`config.mk`:
```
export PLATFORM = ihp-sg13g2
export DESIGN_NAME = operand_gate_feeder
export DESIGN_NICKNAME = d
export VERILOG_FILES = /design/src/rtl/operand_feeder_pkg.sv /design/src/rtl/operand_fifo.sv /design/src/rtl/operand_gate_feeder.sv
export SDC_FILE = /design/constraint.sdc
export NUM_CORES = 1
export LEC_CHECK = 0
export BUFFER_PORTS_ARGS = -buffer_cell sg13g2_buf_2
export CORE_MARGIN = 22
export CORE_UTILIZATION = 50
export CTS_BUF_LIST = sg13g2_buf_4 sg13g2_buf_8 sg13g2_buf_16
export DETAILED_ROUTE_END_ITERATION = 6
export PLACE_DENSITY = 0.81
export SLEW_MARGIN = 25
export SYNTH_ARGS = -nofsm -noshare
export SYNTH_HDL_FRONTEND = slang
export SYNTH_SLANG_ARGS = --single-unit
export TNS_END_PERCENT = 1
```
`constraint.sdc`:
```
create_clock -name clk -period 3.15 [get_ports clk]
set_clock_uncertainty 0.1 [all_clocks]
set_input_delay 0.63 -clock clk [delete_from_list [all_inputs] [get_ports clk]]
set_output_delay 0.63 -clock clk [all_outputs]
set_load 0.02 [all_outputs]
```
`src/rtl/operand_feeder_pkg.sv`:
```
// Shared defaults, state encoding and counter width for the operand gate feeder.
package operand_feeder_pkg;

    localparam int unsigned W_DEF      = 4;
    localparam int unsigned DEPTH_DEF  = 4;
    localparam int unsigned SKIP_W     = 16;

    typedef enum logic [1:0] {
        IDLE  = 2'd0,
        ISSUE = 2'd1,
        FLUSH = 2'd2
    } feeder_state_e;

endpackage

```
`src/rtl/operand_fifo.sv`:
```
// Operand-pair FIFO: power-of-two depth, wrapping pointers, occupancy count, flush clear.
module operand_fifo
    import operand_feeder_pkg::*;
#(
    parameter int unsigned W     = W_DEF,
    parameter int unsigned DEPTH = DEPTH_DEF,
    parameter int unsigned AW    = $clog2(DEPTH),
    parameter int unsigned CW    = $clog2(DEPTH) + 1
) (
    input  logic          clk,
    input  logic          rst,
    input  logic          clr_i,
    input  logic          push_i,
    input  logic          pop_i,
    input  logic [W-1:0]  wr_a_i,
    input  logic [W-1:0]  wr_b_i,
    output logic [W-1:0]  rd_a_c,
    output logic [W-1:0]  rd_b_c,
    output logic          full_c,
    output logic          empty_c,
    output logic [CW-1:0] count_o
);

    logic [2*W-1:0] mem_q [DEPTH];
    logic [AW-1:0]  wr_ptr_q, wr_ptr_d;
    logic [AW-1:0]  rd_ptr_q, rd_ptr_d;
    logic [CW-1:0]  count_q, count_d;

    always_comb begin
        wr_ptr_d = wr_ptr_q;
        rd_ptr_d = rd_ptr_q;
        count_d  = count_q;
        if (clr_i) begin
            wr_ptr_d = '0;
            rd_ptr_d = '0;
            count_d  = '0;
        end else begin
            if (push_i) wr_ptr_d = AW'(wr_ptr_q + 1'b1);
            if (pop_i)  rd_ptr_d = AW'(rd_ptr_q + 1'b1);
            case ({push_i, pop_i})
                2'b10:   count_d = CW'(count_q + 1'b1);
                2'b01:   count_d = CW'(count_q - 1'b1);
                default: count_d = count_q;
            endcase
        end
    end

    always_ff @(posedge clk) begin
        if (rst) begin
            wr_ptr_q <= '0;
            rd_ptr_q <= '0;
            count_q  <= '0;
        end else begin
            wr_ptr_q <= wr_ptr_d;
            rd_ptr_q <= rd_ptr_d;
            count_q  <= count_d;
        end
    end

    // Storage needs no reset; occupancy is tracked by count_q alone.
    always_ff @(posedge clk) begin
        if (push_i && !clr_i) mem_q[wr_ptr_q] <= {wr_a_i, wr_b_i};
    end

    assign {rd_a_c, rd_b_c} = mem_q[rd_ptr_q];
    assign full_c           = (count_q == CW'(DEPTH));
    assign empty_c          = (count_q == '0);
    assign count_o          = count_q;

endmodule

```
`src/rtl/operand_gate_feeder.sv`:
```
// Feeds queued operand pairs to an approximate multiplier, gating its enable
// and suppressing back-to-back duplicate pairs.
module operand_gate_feeder
    import operand_feeder_pkg::*;
#(
    parameter int unsigned W     = W_DEF,
    parameter int unsigned DEPTH = DEPTH_DEF
) (
    input  logic              clk,
    input  logic              rst,
    input  logic              flush,
    input  logic              in_valid,
    output logic              in_ready,
    input  logic [W-1:0]      in_a,
    input  logic [W-1:0]      in_b,
    output logic [W-1:0]      mult_a,
    output logic [W-1:0]      mult_b,
    output logic              mult_en,
    output logic [SKIP_W-1:0] skip_count,
    output logic              busy
);

    localparam int unsigned CW = $clog2(DEPTH) + 1;

    feeder_state_e     state_q, state_d;
    logic [W-1:0]      mult_a_q, mult_a_d;
    logic [W-1:0]      mult_b_q, mult_b_d;
    logic              mult_en_q, mult_en_d;
    logic              held_q, held_d;
    logic [SKIP_W-1:0] skip_q, skip_d;

    logic              push_c, pop_c, dup_c;
    logic              full_c, empty_c;
    logic [W-1:0]      rd_a_c, rd_b_c;
    logic [CW-1:0]     count;

    operand_fifo #(
        .W     (W),
        .DEPTH (DEPTH)
    ) u_fifo (
        .clk     (clk),
        .rst     (rst),
        .clr_i   (flush),
        .push_i  (push_c),
        .pop_i   (pop_c),
        .wr_a_i  (in_a),
        .wr_b_i  (in_b),
        .rd_a_c  (rd_a_c),
        .rd_b_c  (rd_b_c),
        .full_c  (full_c),
        .empty_c (empty_c),
        .count_o (count)
    );

    assign in_ready = !full_c && !flush && !rst && (state_q != FLUSH);
    assign push_c   = in_valid && in_ready;
    assign pop_c    = !empty_c && (state_q == ISSUE) && !flush && !rst;
    assign dup_c    = held_q && (rd_a_c == mult_a_q) && (rd_b_c == mult_b_q);

    // Next state plus output-register updates.
    always_comb begin
        state_d   = state_q;
        mult_a_d  = mult_a_q;
        mult_b_d  = mult_b_q;
        mult_en_d = 1'b0;
        held_d    = held_q;
        skip_d    = skip_q;
        if (flush) begin
            state_d = FLUSH;
            held_d  = 1'b0;
        end else begin
            case (state_q)
                IDLE: begin
                    if (!empty_c) state_d = ISSUE;
                end
                ISSUE: begin
                    if (pop_c) begin
                        if (dup_c) begin
                            if (skip_q != '1) skip_d = SKIP_W'(skip_q + 1'b1);
                        end else begin
                            mult_a_d  = rd_a_c;
                            mult_b_d  = rd_b_c;
                            mult_en_d = 1'b1;
                            held_d    = 1'b1;
                        end
                    end
                    if (!push_c && (empty_c || (pop_c && count == CW'(1))))
                        state_d = IDLE;
                end
                FLUSH:   state_d = IDLE;
                default: state_d = IDLE;
            endcase
        end
    end

    always_ff @(posedge clk) begin
        if (rst) begin
            state_q   <= IDLE;
            mult_a_q  <= '0;
            mult_b_q  <= '0;
            mult_en_q <= 1'b0;
            held_q    <= 1'b0;
            skip_q    <= '0;
        end else begin
            state_q   <= state_d;
            mult_a_q  <= mult_a_d;
            mult_b_q  <= mult_b_d;
            mult_en_q <= mult_en_d;
            held_q    <= held_d;
            skip_q    <= skip_d;
        end
    end

    assign mult_a     = mult_a_q;
    assign mult_b     = mult_b_q;
    assign mult_en    = mult_en_q;
    assign skip_count = skip_q;
    assign busy       = !empty_c || mult_en_q;

endmodule
```
==> qor.yml, run 1 <==
crit_arrival_ps: 2490
area_growth_pct: 21.85
maxCapViolations: 0
numPlacedInstances: 397
metal4_usage: 0.001315
ctsResizeCount: 0
cts-buffers-inserted: 17
h-tree-depth: 4
grt_setup_unrepaired: "false"
drc_errors: 0
grt.metal3_usage: 0.08838
setup_ws_ps: 900.7
grtUsagemetal2: 0.1760
gp_congestion: 0.4780
synth_area_leaders: "dfrbpq_1 (52%), mux2_1 (15%), mux4_1 (4.1%)"
max_slew_margin: 0.7762
cp_max_fo: 8
status: "finished, violations left"
path_clk_slew_ps: 40
post-cts-setup-buffers: 0
die_width_microns: 157.9
grt.total_usage: 0.06368
cp_top_family: "buffers and inverters"
drt_iter0_drc: 114
drive_gt1_frac: 0.1600
power_per_cell_area_nw_per_um2: 306.4
switchingPower_mw: 0.3632
fin_cells: 425
rows: 29
pwr-share-clk: 0.451
holdWs_ps: 219.3
finalHoldViolCount: 0
die_y_microns: 157.9
finalWirelength_microns: 10690
synth_commonest_cells: "dfrbpq_1 (69), mux2_1 (54), nor2_1 (24), nor2b_1 (20), xnor2_1 (13)"
wl_per_cell_microns: 25.16
num_antenna_cells: 0
fmax_mhz: 444.6
cts_tree: "built"
routedLengthmetal2_microns: 6166
worstPathRequired_ps: 3390
synth_flop_cell: "dfrbpq_1"
pre_cts_slack_ps: 899.9
vias: 2428
tapCellCount: 0
tns_ps: 0
dr.pass1.iters: 4
port_buffers: 38
synth_most_common_cell: "dfrbpq_1"
violations: "fanout limit"
synth_seq_area_share: 0.5211
ir_drop_v: 0.003312
route.metal4.wl_microns: 364
metal3_wirelength_microns: 4162
grt_pass1_wl_microns: 17110
drv_fanout: 1
ctsHoldBuffers: 0
crit_top_cell: "buf_1"
synth_top_area_share: 0.5211
hpwlAfterDp_microns: 7736
ios: 39
crit_type: "flop to flop"
fin_crit_ps: 2249
critPathMaxStageDelay_ps: 360
multiInputGateArea_sq_um: 2723
start_util: 0.5202
crit_chain: "buf_1 > mux4_1 > xnor2_1 > nand2_1 > or4_1 > buf_1 > buf_1 > nor4_2 > mux2_1"
nNetsFinal: 428
antenna_found_initial: 0
combPwrFrac: 0.039
postRouteAntennaNets: 0
ctsLongestPathBuffers: 2
swShare: 0.1500
holdCritPathClass: "flop to flop"
finalPower_mw: 2.422
grt.busiest_layer: "Metal2"
seqCellArea_sq_um: 3380
yosys.area.top_type: "dfrbpq_1"
postLayoutCoreUtil: 0.6338
synth_cell_type_count: 35
synth_area_per_cell_sq_um: 21.99
clk_latency_ps: 460
synth-warning-count: 1
max_slew.worst_pin.slew_ps: 561.2
p_int_mw: 2.058
clock-root-buffer: "buf_4"
core_area_sq_um: 12470
dieArea_sq_um: 24930
finish.instance_area_sq_um: 7904
drv_slew: 0
fill_cells: 611
setup_viol: 0
grt_max_degree: 17
p_leak_nw: 337.1
cts.sinks: 69
grt_pass1_vias: 2582
seqPwrFrac: 0.510
ys_ff_latch: 69
avgViaCountPerCell: 5.713
slowest_stage: "dfrbpq_1"
syn_area_sq_um: 6486
finalCritPeriodShare: 0.7141
crit_buf_inv: 3
dpl_cell_area_sq_um: 7103
end_kind: "flop"
crit_path_start_kind: "flop"
grt-ovfl-total: 0
synth_cells: 295
[sequential cells by signal, indices dropped and copies added, names as in the netlist, 2 cells and up, named ones only]
name and flops:
state_q 2, u_fifo.rd_ptr_q 2, mult_b 4, u_fifo.mem_q 32, u_fifo.wr_ptr_q 2, mult_a 4, skip_count 16, u_fifo.count_o 3
[placed cells by master (no fill, tap or decap), types with 13 or more instances in the layout]
cell type	instances
buf_1	16
buf_16	16
buf_2	38
dfrbpq_1	69
inv_1	18
mux2_1	54
nor2_1	24
nor2b_1	20
tiehi	69
xnor2_1	13
[per-layer routing]
| metal | share of wire | up-vias |
|---|---|---|
| Metal1 | - | 1282 |
| Metal4 | 0.034 | 0 |
| Metal5 | 0 | - |
| Metal3 | 0.39 | 52 |
| Metal2 | 0.58 | 1094 |
[power groups by stage]
stage                     clock network [mW]  registers (mW)  logic (mW)
after global routing                    1.15            1.24       0.104
after detailed placement                   0            1.25      0.0906
after floorplan                            0            1.24      0.0751
final                                   1.09            1.24      0.0942
after CTS                               1.11            1.24      0.0923
after global placement                     0            1.25      0.0873
[final timing paths]
| path | slack (ps) | from | to | depth (start not counted) |
|---|---|---|---|---|
| max reg2reg | 900 | flop | skip_count[10] | 9 |
| min reg2reg | 220 | u_fifo.mem_q[0][1] | u_fifo.mem_q[0][1] | 1 |
| max | 900 | flop | skip_count[10] | 9 |
| min | 220 | u_fifo.mem_q[0][1] | u_fifo.mem_q[0][1] | 1 |
[layout make-up]
cell class	instances	area share
Sequential cell	69	0.4277
Multi-Input combinational cell	198	0.3446
Clock buffer	17	0.09366
Tie cell	69	0.06336
Timing Repair Buffer	54	0.05831
Clock inverter	11	0.007576
Inverter	7	0.004821
[kinds of logic after synthesis]
| group | after synthesis | share of synthesized area |
|---|---|---|
| other cells | 1 | 0.001119 |
| mux | 63 | 0.1983 |
| simple gates | 107 | 0.1676 |
| flops | 69 | 0.5211 |
| buf+inv | 27 | 0.05790 |
| compound gates | 12 | 0.01817 |
| xor+xnor | 16 | 0.03580 |
[worst register-to-register path, delay by kind of cell, from the launching register on]
kind / cells / stage delay (ps)
buffers and inverters: 3 / 600
XOR/XNOR: 1 / 90
multiplexers: 2 / 510
AND/OR/NAND/NOR: 3 / 480
flip-flops: 1 / 360
(Power assumes the default switching activity.)
==> run 2: changes to the inputs <==
Settings changed: ABC_AREA set to 1, PLACE_DENSITY 0.81 to 0.84.
Clock period 3.15 ns to 1.84 ns, I/O delays scaled along.
==> qor.yml, run 2 <==
status: "finished, violations left"
violations: "fanout limit, setup timing"
fin_crit_ps: 1876
slowest_stage: "nand4_1"
cp_top_family: "simple AND/OR/NAND/NOR gates"
synth_area_per_cell_sq_um: 15.09
layout_common_cells: "nand2_1 (76), tiehi (69), dfrbpq_1 (65), inv_1 (52), o21ai_1 (51)"
num_antenna_cells: 0
maxCapViolations: 0
critPathMaxStageDelay_ps: 220
crit_top_cell: "buf_1"
h-tree-depth: 4
cts-buffers-inserted: 17
ff2ff_path_depth: 13
clock-root-buffer: "buf_4"
dieArea_sq_um: 24390
crit_path_start_kind: "flop"
synth_most_common_cell: "nand2_1"
ir_drop_v: 0.004830
ys_ff_latch: 69
finalHoldViolCount: 0
wl_per_cell_microns: 21.26
postRouteAntennaNets: 0
grt_setup_unrepaired: "true"
synth_seq_area_share: 0.5372
p_leak_nw: 297.9
avgViaCountPerCell: 5.550
yosys.area.top_type: "dfrbpq_1"
drc_errors: 0
finalCritPeriodShare: 1.020
antenna_found_initial: 0
finish.instance_area_sq_um: 8299
synth_flop_cell: "dfrbpq_1"
dpl_cell_area_sq_um: 7292
grt_pass1_wl_microns: 19420
mostFrequentLayoutCell: "nand2_1"
grt_pass1_vias: 3158
path_clk_slew_ps: 30
min_path_cells: 3
multiInputGateArea_sq_um: 2556
holdCritPathClass: "input port to flop"
rows: 29
largest_register: "u_fifo.mem_q"
vias: 3280
seqCellArea_sq_um: 3387
postLayoutCoreUtil: 0.6769
ctsLongestPathBuffers: 2
die_y_microns: 156.2
crit_type: "flop to flop"
dr.pass1.iters: 4
synth_cell_type_count: 26
cts_tree: "built"
synth_top_area_share: 0.5372
area_growth_pct: 31.89
core_area_sq_um: 12260
nNetsFinal: 594
synth-warning-count: 1
synth_commonest_cells: "nand2_1 (78), dfrbpq_1 (69), o21ai_1 (51), nor2_1 (45), inv_1 (43)"
port_buffers: 38
crit_cells: 13
crit_chain: "nand2_2 > nor3_2 > nand4_1 > nor3_2 > nand4_1 > buf_1 > buf_1 > buf_1 > buf_2 > nor2_2 > xnor2_1 > nand3_1 > a21oi_2"
clk_latency_ps: 460
max_slew_margin: 0.8674
crit_buf_inv: 4
drv_slew: 0
drv_fanout: 1
drive_gt1_frac: 0.1574
grt_max_degree: 17
numPlacedInstances: 546
tns_ps: -83.69
cp_max_fo: 4
grt.total_usage: 0.07107
setup_viol: 4
fill_cells: 607
setup_ws_ps: -36.14
largest_register_ffs: 32
cts.sinks: 69
synth_area_leaders: "dfrbpq_1 (54%), nand2_1 (9.0%), o21ai_1 (7.4%)"
gp_congestion: 0.5033
tapCellCount: 0
synth_cells: 417
die_width_microns: 156.2
end_kind: "flop"
grt-ovfl-total: 0
syn_area_sq_um: 6292
power_per_cell_area_nw_per_um2: 499.8
drt_iter0_drc: 223
finalWirelength_microns: 12560
fmax_mhz: 533.0
worstPathRequired_ps: 2070
hpwlAfterDp_microns: 9136
fin_cells: 591
max_slew.worst_pin.slew_ps: 332.5
crit_arrival_ps: 2110
start_util: 0.5132
ios: 39
## run 2: changes by cell type in the layout (fill, tap and decap cells not counted), sizes merged, moves of 16 or more
cell and change:
nand3 +22, nand2 +69, o21ai +48, mux2 -56
buf +38, inv +37, nor2 +21, a21oi +16
## run 2: stage by stage
step / hold WS, ps / power [mW] / setup slack [ps]
detailed placement: 183.8 / 2.283 / 4.316
floorplan: 167.9 / 2.239 / 20.04
finish: 41.75 / 4.148 / -36.14
global placement: 178.9 / 2.275 / 103.9
CTS: 33.33 / 4.166 / 20.46
global route: 34.58 / 4.270 / -198.5
## run 2: worst min-delay path: stages
cell,delay (ps)
buf_2,60
inv_1,70
o21ai_1,70
## run 2: what timing repair did
item	CTS	global route
setup buffers	1	15
pin swaps	1	7
hold buffers	1	0
gates cloned	0	0
endpoints found under the hold margin	1	0
setup endpoints to repair	3	33
gates resized for setup	1	26
## run 2: report_power, final
part           switching [mW]  internal (mW)  total [mW]
Clock                   0.533           1.35        1.88
Sequential             0.0182           2.09        2.11
Combinational          0.0964         0.0643       0.161
## run 2: layout make-up
type                       instances  area share
clock buffer                      17     0.08920
inverter                          44     0.02995
clock inverter                    11    0.007215
timing repair buffer              93     0.09707
sequential                        69      0.4082
multi-input combinational        288      0.3080
tie                               69     0.06034
## run 2: cell families (layout without fill, tap and decap cells)
kind of cell    after synthesis  in the layout  synth area share
simple gates                198            198            0.2569
compound gates               75             75            0.1093
flops                        69             69            0.5372
buf+inv                      59            165           0.06084
xor+xnor                     15             15           0.03460
other cells                   1             69          0.001153
## run 2: metal layers
layer	vias to the layer above	track usage	wire length, microns
Metal1	1671	-	-
Metal2	1477	0.1950	7002
Metal3	132	0.09840	4816
Metal4	0	0.003238	745
Metal5	-	0	0
## run 2: path summary, 6_finish.rpt
kind / endpoint / slack [ps] / start
max: skip_count[13] / -40 / skip_count[1]
min: u_fifo.mem_q[0][5] / 40 / in_a[1]
max reg2reg: skip_count[13] / -40 / skip_count[1]
min reg2reg: u_fifo.mem_q[2][5] / 200 / u_fifo.mem_q[2][5]
==> run 3: changes to the inputs <==
Settings changed: ABC_AREA 1 to not set.
==> qor.yml, run 3 (same netlist as run 1, synthesis figures left out) <==
nNetsFinal: 449
setup_ws_ps: 5.571
mostFrequentLayoutCell: "tiehi"
grt_pass1_wl_microns: 17320
finalPower_mw: 4.187
max_slew_margin: 0.8682
r2r_setup_slack_ps: 6
ff2ff_path_depth: 9
p_leak_nw: 335.9
holdCritPathClass: "input port to flop"
max_slew.worst_pin.slew_ps: 330.5
finalCritPeriodShare: 0.9970
port_buffers: 38
layout_common_cells: "tiehi (69), dfrbpq_1 (67), mux2_1 (54), buf_2 (46), nor2_1 (24)"
ios: 39
worstPathRequired_ps: 2090
grt_max_degree: 17
postRouteAntennaNets: 0
cts_tree: "built"
status: "finished, violations left"
die_y_microns: 157.9
path_clk_slew_ps: 40
drt_iter0_drc: 110
grt.total_usage: 0.06421
hpwlAfterDp_microns: 8036
crit_type: "flop to flop"
fin_crit_ps: 1834
clock-root-buffer: "buf_4"
drive_gt1_frac: 0.1883
crit_arrival_ps: 2080
dpl_cell_area_sq_um: 7180
violations: "fanout limit"
finalWirelength_microns: 11900
setup_viol: 0
grt_pass1_vias: 2545
die_width_microns: 157.9
num_antenna_cells: 0
antenna_found_initial: 0
tapCellCount: 0
cp-endpoint: "skip_count[14]"
end_kind: "flop"
vias: 2613
clk_latency_ps: 460
tns_ps: 0
finalHoldViolCount: 0
core_area_sq_um: 12470
crit_path_start_kind: "flop"
finish.instance_area_sq_um: 8203
cts.sinks: 69
pre_cts_slack_ps: -123.4
start_util: 0.5202
ir_drop_v: 0.005841
ctsLongestPathBuffers: 2
fmax_mhz: 545.1
gp_congestion: 0.4772
area_growth_pct: 26.46
drv_slew: 0
dr.pass1.iters: 5
grt-ovfl-total: 0
drv_fanout: 1
power_per_cell_area_nw_per_um2: 510.4
maxCapViolations: 0
dieArea_sq_um: 24930
h-tree-depth: 4
r2r_end: "skip_count[14]"
cp_max_fo: 6
avgViaCountPerCell: 5.859
cts-buffers-inserted: 17
largest_register_ffs: 32
drc_errors: 0
largest_register: "u_fifo.mem_q"
rows: 29
wl_per_cell_microns: 26.68
==> run 3: changes by cell type in the layout (fill, tap and decap cells not counted), moves of 6 or more <==
cell     previous run  this run
a21oi_1            21         6
buf_1              39        18
inv_1              52        18
mux2_1              0        54
mux4_1              0         7
nand2_1            76        11
nand3_1            29         7
nor2_1             39        24
nor2_2              6         0
nor2b_1            13        20
nor3_1             15         6
nor4_2              0         8
o21ai_1            51         3
==> run 3: power breakdown <==
| group | switching, mW | internal [mW] | total, mW |
|---|---|---|---|
| sequential | 0.0238 | 2.09 | 2.12 |
| clock | 0.546 | 1.35 | 1.89 |
| combinational | 0.0832 | 0.0943 | 0.178 |
==> run 3: area by class of cell <==
cell class,count,area (sq um)
tie cells,69,500.8
flip-flops and latches,69,3384
multi-input cells,198,2725
clock inverters,11,59.88
clock buffers,17,740.3
inverters,7,38.10
repair buffers,75,754.8
fillers,528,4267
==> run 3: timing repair <==
action | in CTS | in global routing
hold buffers | 2 | 4
setup endpoints to repair | 20 | 12
gates resized for setup | 2 | 6
hold endpoints to repair | 1 | 9
pin swaps | 1 | 5
setup buffers | 2 | 8
==> run 3: worst min-delay path by stage <==
stage | start | end | slack (ps) | cells past startpoint
4_1_cts | in_a[0] | u_fifo.mem_q[3][4] | 4 | 2
2_1_floorplan | held_q | held_q | 170 | 2
3_5_place_dp | held_q | held_q | 210 | 2
6_report | in_b[2] | u_fifo.mem_q[2][2] | 20 | 2
3_3_place_gp | held_q | held_q | 190 | 2
5_1_grt | in_b[2] | u_fifo.mem_q[3][2] | 2 | 2
==> run 3: worst max-delay path: stages (launching register included) <==
cell and delay, ps:
dfrbpq_2 240, buf_8 100, mux4_1 260, xnor2_1 100
nand4_1 140, or4_1 300, buf_1 100, buf_1 100
or4_1 210, and3_1 90
==> run 3: layer usage <==
layer,routed length [microns],vias up,share of wire,track usage
Metal5,21,-,0.0018,0
Metal4,433,6,0.036,0.0001878
Metal3,4483,101,0.38,0.09211
Metal2,6960,1185,0.58,0.1747
Metal1,-,1321,-,-
==> run 3: stage by stage <==
step / util / hold slack [ps] / cells
2_1_floorplan: - / 168.5 / 363
3_3_place_gp: 0.5757 / 193.5 / 402
3_5_place_dp: 0.5757 / 209.5 / 402
4_1_cts: 0.6440 / 4.480 / 434
5_1_grt: 0.6578 / 1.868 / 446
6_report: 0.6578 / 24.67 / 446
